**src/rtl/cia_pipelined_adder.sv**
```systemverilog
// Pipelined carry-increment adder/subtractor: one BLK-bit block is resolved per stage,
// NB = N/BLK stages, one result per cycle when the consumer keeps up.
module cia_pipelined_adder #(
  parameter int N   = 16,
  parameter int BLK = 4
) (
  input  logic         clk,
  input  logic         rst_n,
  input  logic         in_valid,
  output logic         in_ready,
  input  logic [N-1:0] a,
  input  logic [N-1:0] b,
  input  logic         cin,
  input  logic         sub,
  output logic         out_valid,
  input  logic         out_ready,
  output logic [N-1:0] sum,
  output logic         cout,
  output logic         ovf
);

  localparam int NB = N / BLK;

  // Handshake: a transfer happens on any rising edge where valid && ready are both high.
  // The whole pipe advances together; a held output stalls every stage.
  logic         adv;
  logic [N-1:0] b_op;
  logic         c_first;

  assign adv      = !out_valid || out_ready;
  assign in_ready = adv && rst_n;
  assign b_op     = sub ? ~b : b;
  assign c_first  = sub | cin;

  for (genvar k = 0; k < NB; k++) begin : g_stage
    localparam int LO = k * BLK;
    localparam int HI = N - LO - BLK;

    logic [N-LO-1:0]     a_in;
    logic [N-LO-1:0]     b_in;
    logic                c_in;
    logic                vld_in;
    logic [LO+BLK-1:0]   sum_new;
    logic [BLK:0]        s0;
    logic [BLK:0]        s1;
    logic [BLK:0]        sel;
    logic [LO+BLK-1:0]   sum_d;
    logic [LO+BLK-1:0]   sum_q;
    logic                c_d;
    logic                c_q;
    logic                vld_d;
    logic                vld_q;

    if (k == 0) begin : g_src
      assign a_in    = a;
      assign b_in    = b_op;
      assign c_in    = c_first;
      assign vld_in  = in_valid;
      assign sum_new = sel[BLK-1:0];
    end else begin : g_src
      assign a_in    = g_stage[k-1].g_ops.a_q;
      assign b_in    = g_stage[k-1].g_ops.b_q;
      assign c_in    = g_stage[k-1].c_q;
      assign vld_in  = g_stage[k-1].vld_q;
      assign sum_new = {sel[BLK-1:0], g_stage[k-1].sum_q};
    end

    // Local sum with carry-in 0 and its increment; the incoming carry picks one.
    always_comb begin
      s0  = {1'b0, a_in[BLK-1:0]} + {1'b0, b_in[BLK-1:0]};
      s1  = s0 + (BLK+1)'(1);
      sel = c_in ? s1 : s0;
    end

    always_comb begin
      vld_d = vld_q;
      c_d   = c_q;
      sum_d = sum_q;
      if (adv) begin
        vld_d = vld_in;
        if (vld_in) begin
          c_d   = sel[BLK];
          sum_d = sum_new;
        end
      end
    end

    always_ff @(posedge clk) begin
      if (!rst_n) begin
        vld_q <= 1'b0;
        c_q   <= 1'b0;
        sum_q <= '0;
      end else begin
        vld_q <= vld_d;
        c_q   <= c_d;
        sum_q <= sum_d;
      end
    end

    if (HI > 0) begin : g_ops
      logic [HI-1:0] a_d;
      logic [HI-1:0] a_q;
      logic [HI-1:0] b_d;
      logic [HI-1:0] b_q;

      always_comb begin
        a_d = a_q;
        b_d = b_q;
        if (adv && vld_in) begin
          a_d = a_in[N-LO-1:BLK];
          b_d = b_in[N-LO-1:BLK];
        end
      end

      always_ff @(posedge clk) begin
        if (!rst_n) begin
          a_q <= '0;
          b_q <= '0;
        end else begin
          a_q <= a_d;
          b_q <= b_d;
        end
      end
    end

    if (k == NB - 1) begin : g_last
      logic c_msb;
      logic ovf_d;
      logic ovf_q;

      // Carry into the MSB recovered from the MSB sum bit and its operand bits.
      assign c_msb = sel[BLK-1] ^ a_in[BLK-1] ^ b_in[BLK-1];

      always_comb begin
        ovf_d = ovf_q;
        if (adv && vld_in) begin
          ovf_d = sel[BLK] ^ c_msb;
        end
      end

      always_ff @(posedge clk) begin
        if (!rst_n) begin
          ovf_q <= 1'b0;
        end else begin
          ovf_q <= ovf_d;
        end
      end
    end
  end

  assign out_valid = g_stage[NB-1].vld_q;
  assign sum       = g_stage[NB-1].sum_q;
  assign cout      = g_stage[NB-1].c_q;
  assign ovf       = g_stage[NB-1].g_last.ovf_q;

endmodule

```
**config.mk**
```make
export PLATFORM = asap7
export DESIGN_NAME = cia_pipelined_adder
export DESIGN_NICKNAME = d
export VERILOG_FILES = /design/src/rtl/cia_pipelined_adder.sv
export SDC_FILE = /design/constraint.sdc
export NUM_CORES = 1
export LEC_CHECK = 0
export BUFFER_PORTS_ARGS = -buffer_cell BUFx2_ASAP7_75t_R
export CORE_MARGIN = 1
export CORE_UTILIZATION = 60
export CORNER = BC
export CTS_BUF_LIST = BUFx8_ASAP7_75t_R
export DETAILED_ROUTE_END_ITERATION = 10
export GPL_ROUTABILITY_DRIVEN = 0
export PLACE_DENSITY = 0.91
export SKIP_LAST_GASP = 1
export SYNTH_ARGS = -nofsm -noshare
export SYNTH_HDL_FRONTEND = slang
export SYNTH_SLANG_ARGS = --single-unit
```
**constraint.sdc**
```tcl
# times in ps, capacitances in fF
create_clock -name clk -period 415 [get_ports clk]
set_input_delay 83 -clock clk [delete_from_list [all_inputs] [get_ports clk]]
set_output_delay 83 -clock clk [all_outputs]
set_load 2 [all_outputs]
```
==> results.sh, run 1 <==
export IMPL_status="completed"
export IMPL_clk_insertion_delay_late_ps=41
export IMPL_n_fill_cell=524
export IMPL_ys_top_cells_by_count="DFFHQNx1 (97), OA211x2 (87), NAND2x1 (66)"
export IMPL_clkSlewWorstSetupHoldPaths_ps=13
export IMPL_cts_sinks=97
export IMPL_gr_usage_m4=0.0249
export IMPL_preCtsSetupSlack_ps=100
export IMPL_worstReg2RegStart="g_stage[2].g_ops.a_q[1]"
export IMPL_drtPass1Iterations=4
export IMPL_core_area_um2=108
export IMPL_fin_crit_ps=269
export IMPL_synth_cells=497
export IMPL_arrival_ps=301
export IMPL_grt_usage=0.0764
export IMPL_drc=0
export IMPL_stdcell_area_um2=73.7
export IMPL_hp_start="g_stage[0].sum_q[1]"
export IMPL_synthTopCellsByArea="DFFHQNx1 (42%), OA211x2 (15%), NAND2x1 (8.6%)"
export IMPL_via_per_inst=6.74
export IMPL_grt_ovfl_total=0
export IMPL_syn2layout_area_growth_pct=9.32
export IMPL_io_buffers=57
export IMPL_dpl_hpwl_um=711
export IMPL_cap_viol_max_count=0
export IMPL_ir_drop_v=0.00417
export IMPL_synthFlopType="DFFHQNx1"
export IMPL_grt_pass1_wl_um=1650
export IMPL_crit_start="sub"
export IMPL_grt_pass1_vias=3787
export IMPL_min_period_over_period=0.648
export IMPL_drtAntennaViolNets=0
export IMPL_rrSetupSlack_ps=163
export IMPL_synth_top_cell_by_area="DFFHQNx1"
export IMPL_synth_area_per_cell_um2=0.136
export IMPL_slew_headroom=0.473
export IMPL_vias=4144
export IMPL_critPathKind="in2reg"
export IMPL_nNetsFinal=583
export IMPL_diodes=0
export IMPL_root_buffer="BUFx8"
export IMPL_skew_ps=2.92
export IMPL_synthArstFlopShare=0
export IMPL_r2r_cells=7
export IMPL_crit_path_start_kind="input port"
export IMPL_use_m3=0.144
export IMPL_ys_types=26
export IMPL_whs_ps=49.4
export IMPL_yosysTopAreaCellShare=0.420
export IMPL_cp_max_fo=22
export IMPL_h_tree_depth=3
export IMPL_rows=38
export IMPL_slowest_stage="FAx1"
export IMPL_die_h_um=12.6
export IMPL_initial_core_util=0.624
export IMPL_drt_iter0_markers=126
export IMPL_netlist_area_um2=67.4
export IMPL_grtUsagem2=0.171
export IMPL_finalSetupTns_ps=0
export IMPL_hold_viol_final=0
export IMPL_final_core_util=0.682
export IMPL_yosysWarnings=1
export IMPL_ys_seq_area_frac=0.420
export IMPL_worst_slew_pin_slew_ps=169
export IMPL_max_freq_mhz=3720
export IMPL_cts_tree="done"
export IMPL_place_inst=600
export IMPL_ios=58
export IMPL_hold_end="g_stage[0].sum_q[1]"
export IMPL_totalPowerFinal_mw=0.777
export IMPL_ys_seq_elements=97
export IMPL_synth_most_common_cell="DFFHQNx1"
export IMPL_setup_viol=0
export IMPL_placedInstanceArea_um2=71.6
export IMPL_cts_resized=0
export IMPL_worstSetupEndpointType="register"
export IMPL_synth_nets=545
export IMPL_r2r_end="ovf"
export IMPL_slew_violations=0
export IMPL_grt_max_degree=98
export IMPL_ctsHoldBuffers=0
export IMPL_cts_path_max_buffers=2
export IMPL_die_w_um=12.6
export IMPL_rsz0062_at_grt="false"
export IMPL_die_area_um2=159
export IMPL_max_stage_delay_ps=43
export IMPL_p_per_area_nw_per_um2=10500
export IMPL_drt_total_wl_um=965
export IMPL_hold_path_depth=2
export IMPL_cp_data_required_time_ps=447
export IMPL_path_cells="BUFx2 > BUFx3 > INVx1 > AND3x1 > OR5x1 > OA21x2 > FAx1 > AND3x1 > INVx1 > NOR2x1 > OR3x1"
export IMPL_routedWlPerCell_um=1.57
export IMPL_postCtsSetupBuffers=0
export IMPL_drive_gt1_frac=0.421
export IMPL_setup_ws_ps=146
export IMPL_cts_buffers=9
export IMPL_min_path_type="reg2reg"
export IMPL_final_cells=615
export IMPL_cellLeakagePower_nw=48.7
export IMPL_busiest_layer="M2"
-- power by group --
| part | switching [mW] | total (mW) | internal, mW |
|---|---|---|---|
| clock | 0.116 | 0.229 | 0.113 |
| sequential | 0.0175 | 0.401 | 0.383 |
| combinational | 0.0645 | 0.147 | 0.0823 |
| total | 0.198 | 0.777 | 0.579 |
-- logic make-up (layout without fill, tap and decap cells) --
logic type	Yosys count	in the layout	share of synthesized area
xor gates and xnor gates	36	36	0.0865
buffers and inverters	99	141	0.0790
and+or+nand+nor	129	129	0.171
DFF	97	97	0.420
AOI/OAI and AO/OA	123	123	0.208
adders and majority gates	13	13	0.0361
-- layer usage --
layer	up-vias	wire length (µm)
M7	-	0
M6	0	0
M5	0	36
M4	29	99
M3	204	452
M2	2212	377
M1	1699	-
-- registers in the layout, indices dropped and copies added (netlist names) --
register and cells:
g_stage.g_ops.b_q 24, out_valid 1, g_stage.sum_q 24, g_stage.vld_q 3, g_stage.g_ops.a_q 24, g_stage.c_q 3
sum 16, ovf 1, cout 1
-- final cells by class --
cell class,count,area [µm²],area share
clock buffer,10,1.75,0.0237
clock inverter,5,0.292,0.00396
inverter,65,2.84,0.0386
multi-input combinational,301,33.8,0.459
sequential,97,28.3,0.384
tap,76,2.22,0.0301
timing repair buffer,61,4.51,0.0611
-- critical path: cells and delay by family --
kind	cells	cell delay (ps)
AND/OR/NAND/NOR	5	90
adder cells (fa/ha/maj)	1	43
buffers and inverters	4	67
AO/OA/AOI/OAI	1	16
-- how the worst max path moves through the flow --
stage / slack (ps) / depth (start not counted) / endpoint
after floorplan: 107 / 9 / g_stage[0].c_q
after global placement: 108 / 11 / g_stage[0].sum_q[3]
after detailed placement: 100 / 11 / g_stage[0].sum_q[3]
after CTS: 148 / 9 / g_stage[0].c_q
after global routing: 140 / 11 / g_stage[0].sum_q[3]
final: 146 / 11 / g_stage[0].sum_q[3]
-- cells in the final DEF, fill, tap and decap left out, drive strengths merged, types with 2 or more instances in the layout --
master  count
INV        70
OA211      87
XNOR2      21
OA21       13
OR2         9
BUF        71
OR5         2
MAJ         3
NOR2       15
AND4        2
NAND2      66
OAI21       2
FA         10
AO21       16
OR3        18
AND2        7
AND3        9
AOI211      2
DFFHQN     97
XOR2       15
Note: power is estimated with default switching activity, not from simulation.
==> inputs of run 2 (changes only) <==
==> constraint.sdc (replaced) <==
# times in ps, capacitances in fF
create_clock -name clk -period 280 [get_ports clk]
set_input_delay 56 -clock clk [delete_from_list [all_inputs] [get_ports clk]]
set_output_delay 56 -clock clk [all_outputs]
set_load 2 [all_outputs]
==> results.sh, run 2 (synthesis gave the netlist of run 1 again) <==
export IMPL_routedWlPerCell_um=1.59
export IMPL_ctsHoldBuffers=0
export IMPL_stdcell_area_um2=74.6
export IMPL_clkSlewWorstSetupHoldPaths_ps=15
export IMPL_min_period_over_period=0.884
export IMPL_cts_path_max_buffers=2
export IMPL_ios=58
export IMPL_worst_slew_pin_slew_ps=84.4
export IMPL_slew_headroom=0.736
export IMPL_placedInstanceArea_um2=72.4
export IMPL_critPathKind="reg2reg"
export IMPL_h_tree_depth=3
export IMPL_worstSetupEndpointType="register"
export IMPL_core_area_um2=108
export IMPL_cts_resized=0
export IMPL_arrival_ps=282
export IMPL_drt_iter0_markers=134
export IMPL_drive_gt1_frac=0.432
export IMPL_skew_ps=3.09
export IMPL_final_cells=622
export IMPL_postCtsSetupBuffers=0
export IMPL_grt_usage=0.0787
export IMPL_syn2layout_area_growth_pct=10.6
export IMPL_fin_crit_ps=248
export IMPL_ir_drop_v=0.00616
export IMPL_drc=0
export IMPL_status="completed"
export IMPL_n_fill_cell=510
export IMPL_hold_viol_final=0
export IMPL_vias=4194
export IMPL_grt_max_degree=71
export IMPL_grt_pass1_vias=3943
export IMPL_dpl_hpwl_um=745
export IMPL_min_path_type="in2reg"
export IMPL_grt_pass1_wl_um=1710
export IMPL_whs_ps=33.2
export IMPL_slew_violations=0
export IMPL_die_h_um=12.6
export IMPL_cts_sinks=97
export IMPL_diodes=0
export IMPL_crit_path_start_kind="register"
export IMPL_drtPass1Iterations=5
export IMPL_p_per_area_nw_per_um2=15700
export IMPL_grt_ovfl_total=0
export IMPL_die_area_um2=159
export IMPL_reg_top3="g_stage.g_ops.a_q: 24 flops, g_stage.g_ops.b_q: 24 flops, g_stage.sum_q: 24 flops"
export IMPL_drt_total_wl_um=986
export IMPL_rows=38
export IMPL_nNetsFinal=590
export IMPL_initial_core_util=0.624
export IMPL_mostFrequentLayoutCell="DFFHQNx1"
export IMPL_place_inst=607
export IMPL_cp_data_required_time_ps=314
export IMPL_mostFrequentLayoutCells="DFFHQNx1 (97), OA211x2 (87), NAND2x1 (66)"
export IMPL_cp_max_fo=4
export IMPL_cap_viol_max_count=0
export IMPL_cts_buffers=9
export IMPL_rsz0062_at_grt="false"
export IMPL_die_w_um=12.6
export IMPL_drtAntennaViolNets=0
export IMPL_cts_tree="done"
export IMPL_final_core_util=0.690
export IMPL_root_buffer="BUFx8"
export IMPL_max_freq_mhz=4040
export IMPL_clk_insertion_delay_late_ps=42
export IMPL_setup_viol=0
export IMPL_via_per_inst=6.74
export IMPL_cellLeakagePower_nw=49.5
export IMPL_io_buffers=57
-- run 2: area by class of cell --
type | count | area [µm²] | share of cell area
timing repair buffer | 68 | 5.29 | 0.0710
clock buffer | 10 | 1.75 | 0.0235
clock inverter | 5 | 0.379 | 0.00508
multi-input combinational | 301 | 33.8 | 0.453
tap | 76 | 2.22 | 0.0297
sequential | 97 | 28.3 | 0.379
inverter | 65 | 2.84 | 0.0381
-- run 2: critical path, stage by stage, from the launching register on --
cell      delay [ps]
DFFHQNx1          50
AOI211x1          30
NOR2x1            14
MAJx2             24
FAx1              64
AO211x2           27
AOI21x1            9
OA31x2            22
-- run 2: final timing paths --
kind                                              start                 endpoint  slack (ps)  depth (start not counted)
worst max-delay path            g_stage[2].g_ops.a_q[1]                      ovf          32                          7
worst min-delay path                              a[13]  g_stage[0].g_ops.a_q[9]          33                          2
worst max register to register  g_stage[2].g_ops.a_q[1]                      ovf          32                          7
worst min register to register      g_stage[0].sum_q[1]      g_stage[0].sum_q[1]          49                          2
-- run 2: report_power, final --
| group | internal [mW] | switching, mW |
|---|---|---|
| Clock | 0.171 | 0.182 |
| Sequential | 0.568 | 0.0257 |
| Combinational | 0.126 | 0.0976 |
| Total | 0.865 | 0.305 |
-- run 2: stage by stage --
step           total power, mW  TNS (ps)  setup slack [ps]
2_1_floorplan            0.797         0              4.62
3_3_place_gp             0.829    -0.887            -0.887
3_5_place_dp             0.834     -6.83             -6.83
4_1_cts                   1.17         0              32.3
5_1_grt                   1.20         0              23.9
6_report                  1.17         0              32.4
-- run 2: layer usage --
| metal | vias to the layer above | share of wire | wire length [µm] | global-route usage |
|---|---|---|---|---|
| M1 | 1714 | - | - | - |
| M2 | 2250 | 0.41 | 404 | 0.182 |
| M3 | 202 | 0.48 | 470 | 0.150 |
| M4 | 28 | 0.085 | 84 | 0.0291 |
| M5 | 0 | 0.026 | 26 | 0.0257 |
| M6 | 0 | 0 | 0 | 0 |
| M7 | - | 0 | 0 | 0 |
==> inputs of run 3 (changes only) <==
--- a/config.mk
+++ b/config.mk
@@ -12,6 +12,7 @@
 export CTS_BUF_LIST = BUFx8_ASAP7_75t_R
 export DETAILED_ROUTE_END_ITERATION = 10
 export GPL_ROUTABILITY_DRIVEN = 0
+export HOLD_SLACK_MARGIN = 2.0
 export PLACE_DENSITY = 0.91
 export SKIP_LAST_GASP = 1
 export SYNTH_ARGS = -nofsm -noshare
==> constraint.sdc (replaced) <==
# times in ps, capacitances in fF
create_clock -name clk -period 280 [get_ports clk]
set_input_delay 56 -clock clk [delete_from_list [all_inputs] [get_ports clk]]
set_output_delay 56 -clock clk [all_outputs]
set_load 5 [all_outputs]
==> results.sh, run 3 (synthesis gave the netlist of run 1 again) <==
export IMPL_status="completed"
export IMPL_setup_viol=0
export IMPL_arrival_ps=286
export IMPL_drtPass1Iterations=6
export IMPL_slowest_stage="FAx1"
export IMPL_cap_viol_max_count=0
export IMPL_placedInstanceArea_um2=72.5
export IMPL_rsz0062_at_grt="false"
export IMPL_routedWlPerCell_um=1.62
export IMPL_place_inst=608
export IMPL_diodes=0
export IMPL_ios=58
export IMPL_drtAntennaViolNets=0
export IMPL_grt_pass1_vias=4018
export IMPL_p_per_area_nw_per_um2=16000
export IMPL_drt_m2_wl_um=382
export IMPL_slew_headroom=0.732
export IMPL_preCtsSetupSlack_ps=-7.57
export IMPL_cts_path_max_buffers=2
export IMPL_finalSetupTns_ps=0
export IMPL_min_path_type="in2reg"
export IMPL_initial_core_util=0.624
export IMPL_stdcell_area_um2=75.6
export IMPL_ir_drop_v=0.00623
export IMPL_mostFrequentLayoutCell="DFFHQNx1"
export IMPL_cp_data_required_time_ps=314
export IMPL_grt_ovfl_total=0
export IMPL_drive_gt1_frac=0.434
export IMPL_fin_crit_ps=252
export IMPL_clk_insertion_delay_late_ps=43
export IMPL_max_freq_mhz=3960
export IMPL_die_w_um=12.6
export IMPL_nNetsFinal=591
export IMPL_reg_top3="g_stage.g_ops.a_q: 24 flops, g_stage.g_ops.b_q: 24 flops, g_stage.sum_q: 24 flops"
export IMPL_grt_max_degree=73
export IMPL_cp_max_fo=4
export IMPL_cts_sinks=97
export IMPL_whs_ps=32.0
export IMPL_die_area_um2=159
export IMPL_cts_tree="done"
export IMPL_cts_buffers=9
export IMPL_grt_usage=0.0784
export IMPL_crit_path_start_kind="register"
export IMPL_core_area_um2=108
export IMPL_routed_top_layer="M5"
export IMPL_dr_wl_m4_um=96
export IMPL_postCtsSetupBuffers=0
export IMPL_dpl_hpwl_um=761
export IMPL_h_tree_depth=3
export IMPL_critPathKind="reg2reg"
export IMPL_cellLeakagePower_nw=49.9
export IMPL_drt_total_wl_um=1010
export IMPL_ctsHoldBuffers=0
export IMPL_hold_viol_final=0
export IMPL_vias=4179
export IMPL_cts_resized=0
export IMPL_syn2layout_area_growth_pct=12.1
export IMPL_min_period_over_period=0.901
export IMPL_io_buffers=57
export IMPL_wl_m3_um=507
export IMPL_worstSetupEndpointType="register"
export IMPL_drt_iter0_markers=150
export IMPL_die_h_um=12.6
export IMPL_setup_ws_ps=27.6
export IMPL_slew_violations=0
export IMPL_totalPowerFinal_mw=1.21
export IMPL_root_buffer="BUFx8"
export IMPL_clkSlewWorstSetupHoldPaths_ps=16
export IMPL_final_core_util=0.699
export IMPL_path_cells="AOI211x1 > NOR2x1 > MAJx2 > FAx1 > AO211x2 > AOI21x1 > OA31x2"
export IMPL_max_stage_delay_ps=67
export IMPL_skew_ps=3.48
export IMPL_drc=0
export IMPL_grt_pass1_wl_um=1710
export IMPL_rows=38
export IMPL_final_cells=624
export IMPL_mostFrequentLayoutCells="DFFHQNx1 (97), OA211x2 (87), NAND2x1 (66)"
export IMPL_via_per_inst=6.70
export IMPL_worst_slew_pin_slew_ps=85.8
run 3: changes by cell type in the layout (fill, tap and decap cells not counted):
cell          delta
INVx3            -4
INVx5            +2
CKINVDCx6p67     +2
BUFx3            +1
CKINVDCx8        +1
INVx4            -1
INVx6            +2
BUFx8            -1
run 3: report_power, final:
group | switching (mW) | total [mW] | internal [mW]
clock | 0.217 | 0.389 | 0.172
sequential | 0.0260 | 0.593 | 0.567
combinational | 0.103 | 0.230 | 0.127
total | 0.346 | 1.21 | 0.865
run 3: critical path: cells and delay by family, from the launching register on:
family | cells | cell delay [ps]
AND/OR/NAND/NOR | 1 | 14
AO/OA/AOI/OAI | 4 | 88
flip-flops | 1 | 50
adder cells (fa/ha/maj) | 2 | 91
run 3: layout make-up:
| cell class | count | area (µm²) |
|---|---|---|
| Clock inverter | 7 | 1.46 |
| Clock buffer | 9 | 1.57 |
| Inverter | 65 | 2.84 |
| Timing Repair Buffer | 69 | 5.38 |
| Multi-Input combinational cell | 301 | 33.8 |
| Tap cell | 76 | 2.22 |
| Sequential cell | 97 | 28.3 |
| Fill cell | 491 | 32.5 |
run 3: path summary, 6_finish.rpt:
path                                               from                 endpoint  slack [ps]  cells past startpoint
worst max register to register  g_stage[2].g_ops.a_q[1]                      ovf          28                      7
worst min register to register      g_stage[0].sum_q[1]      g_stage[0].sum_q[1]          48                      2
worst max-delay path            g_stage[2].g_ops.a_q[1]                      ovf          28                      7
worst min-delay path                               a[5]  g_stage[0].g_ops.a_q[1]          32                      2
run 3: per-layer routing:
metal | track usage | vias up
M1 | - | 1719
M2 | 0.168 | 2213
M3 | 0.163 | 223
M4 | 0.0311 | 24
M5 | 0.0196 | 0
M6 | 0 | 0
M7 | 0 | -
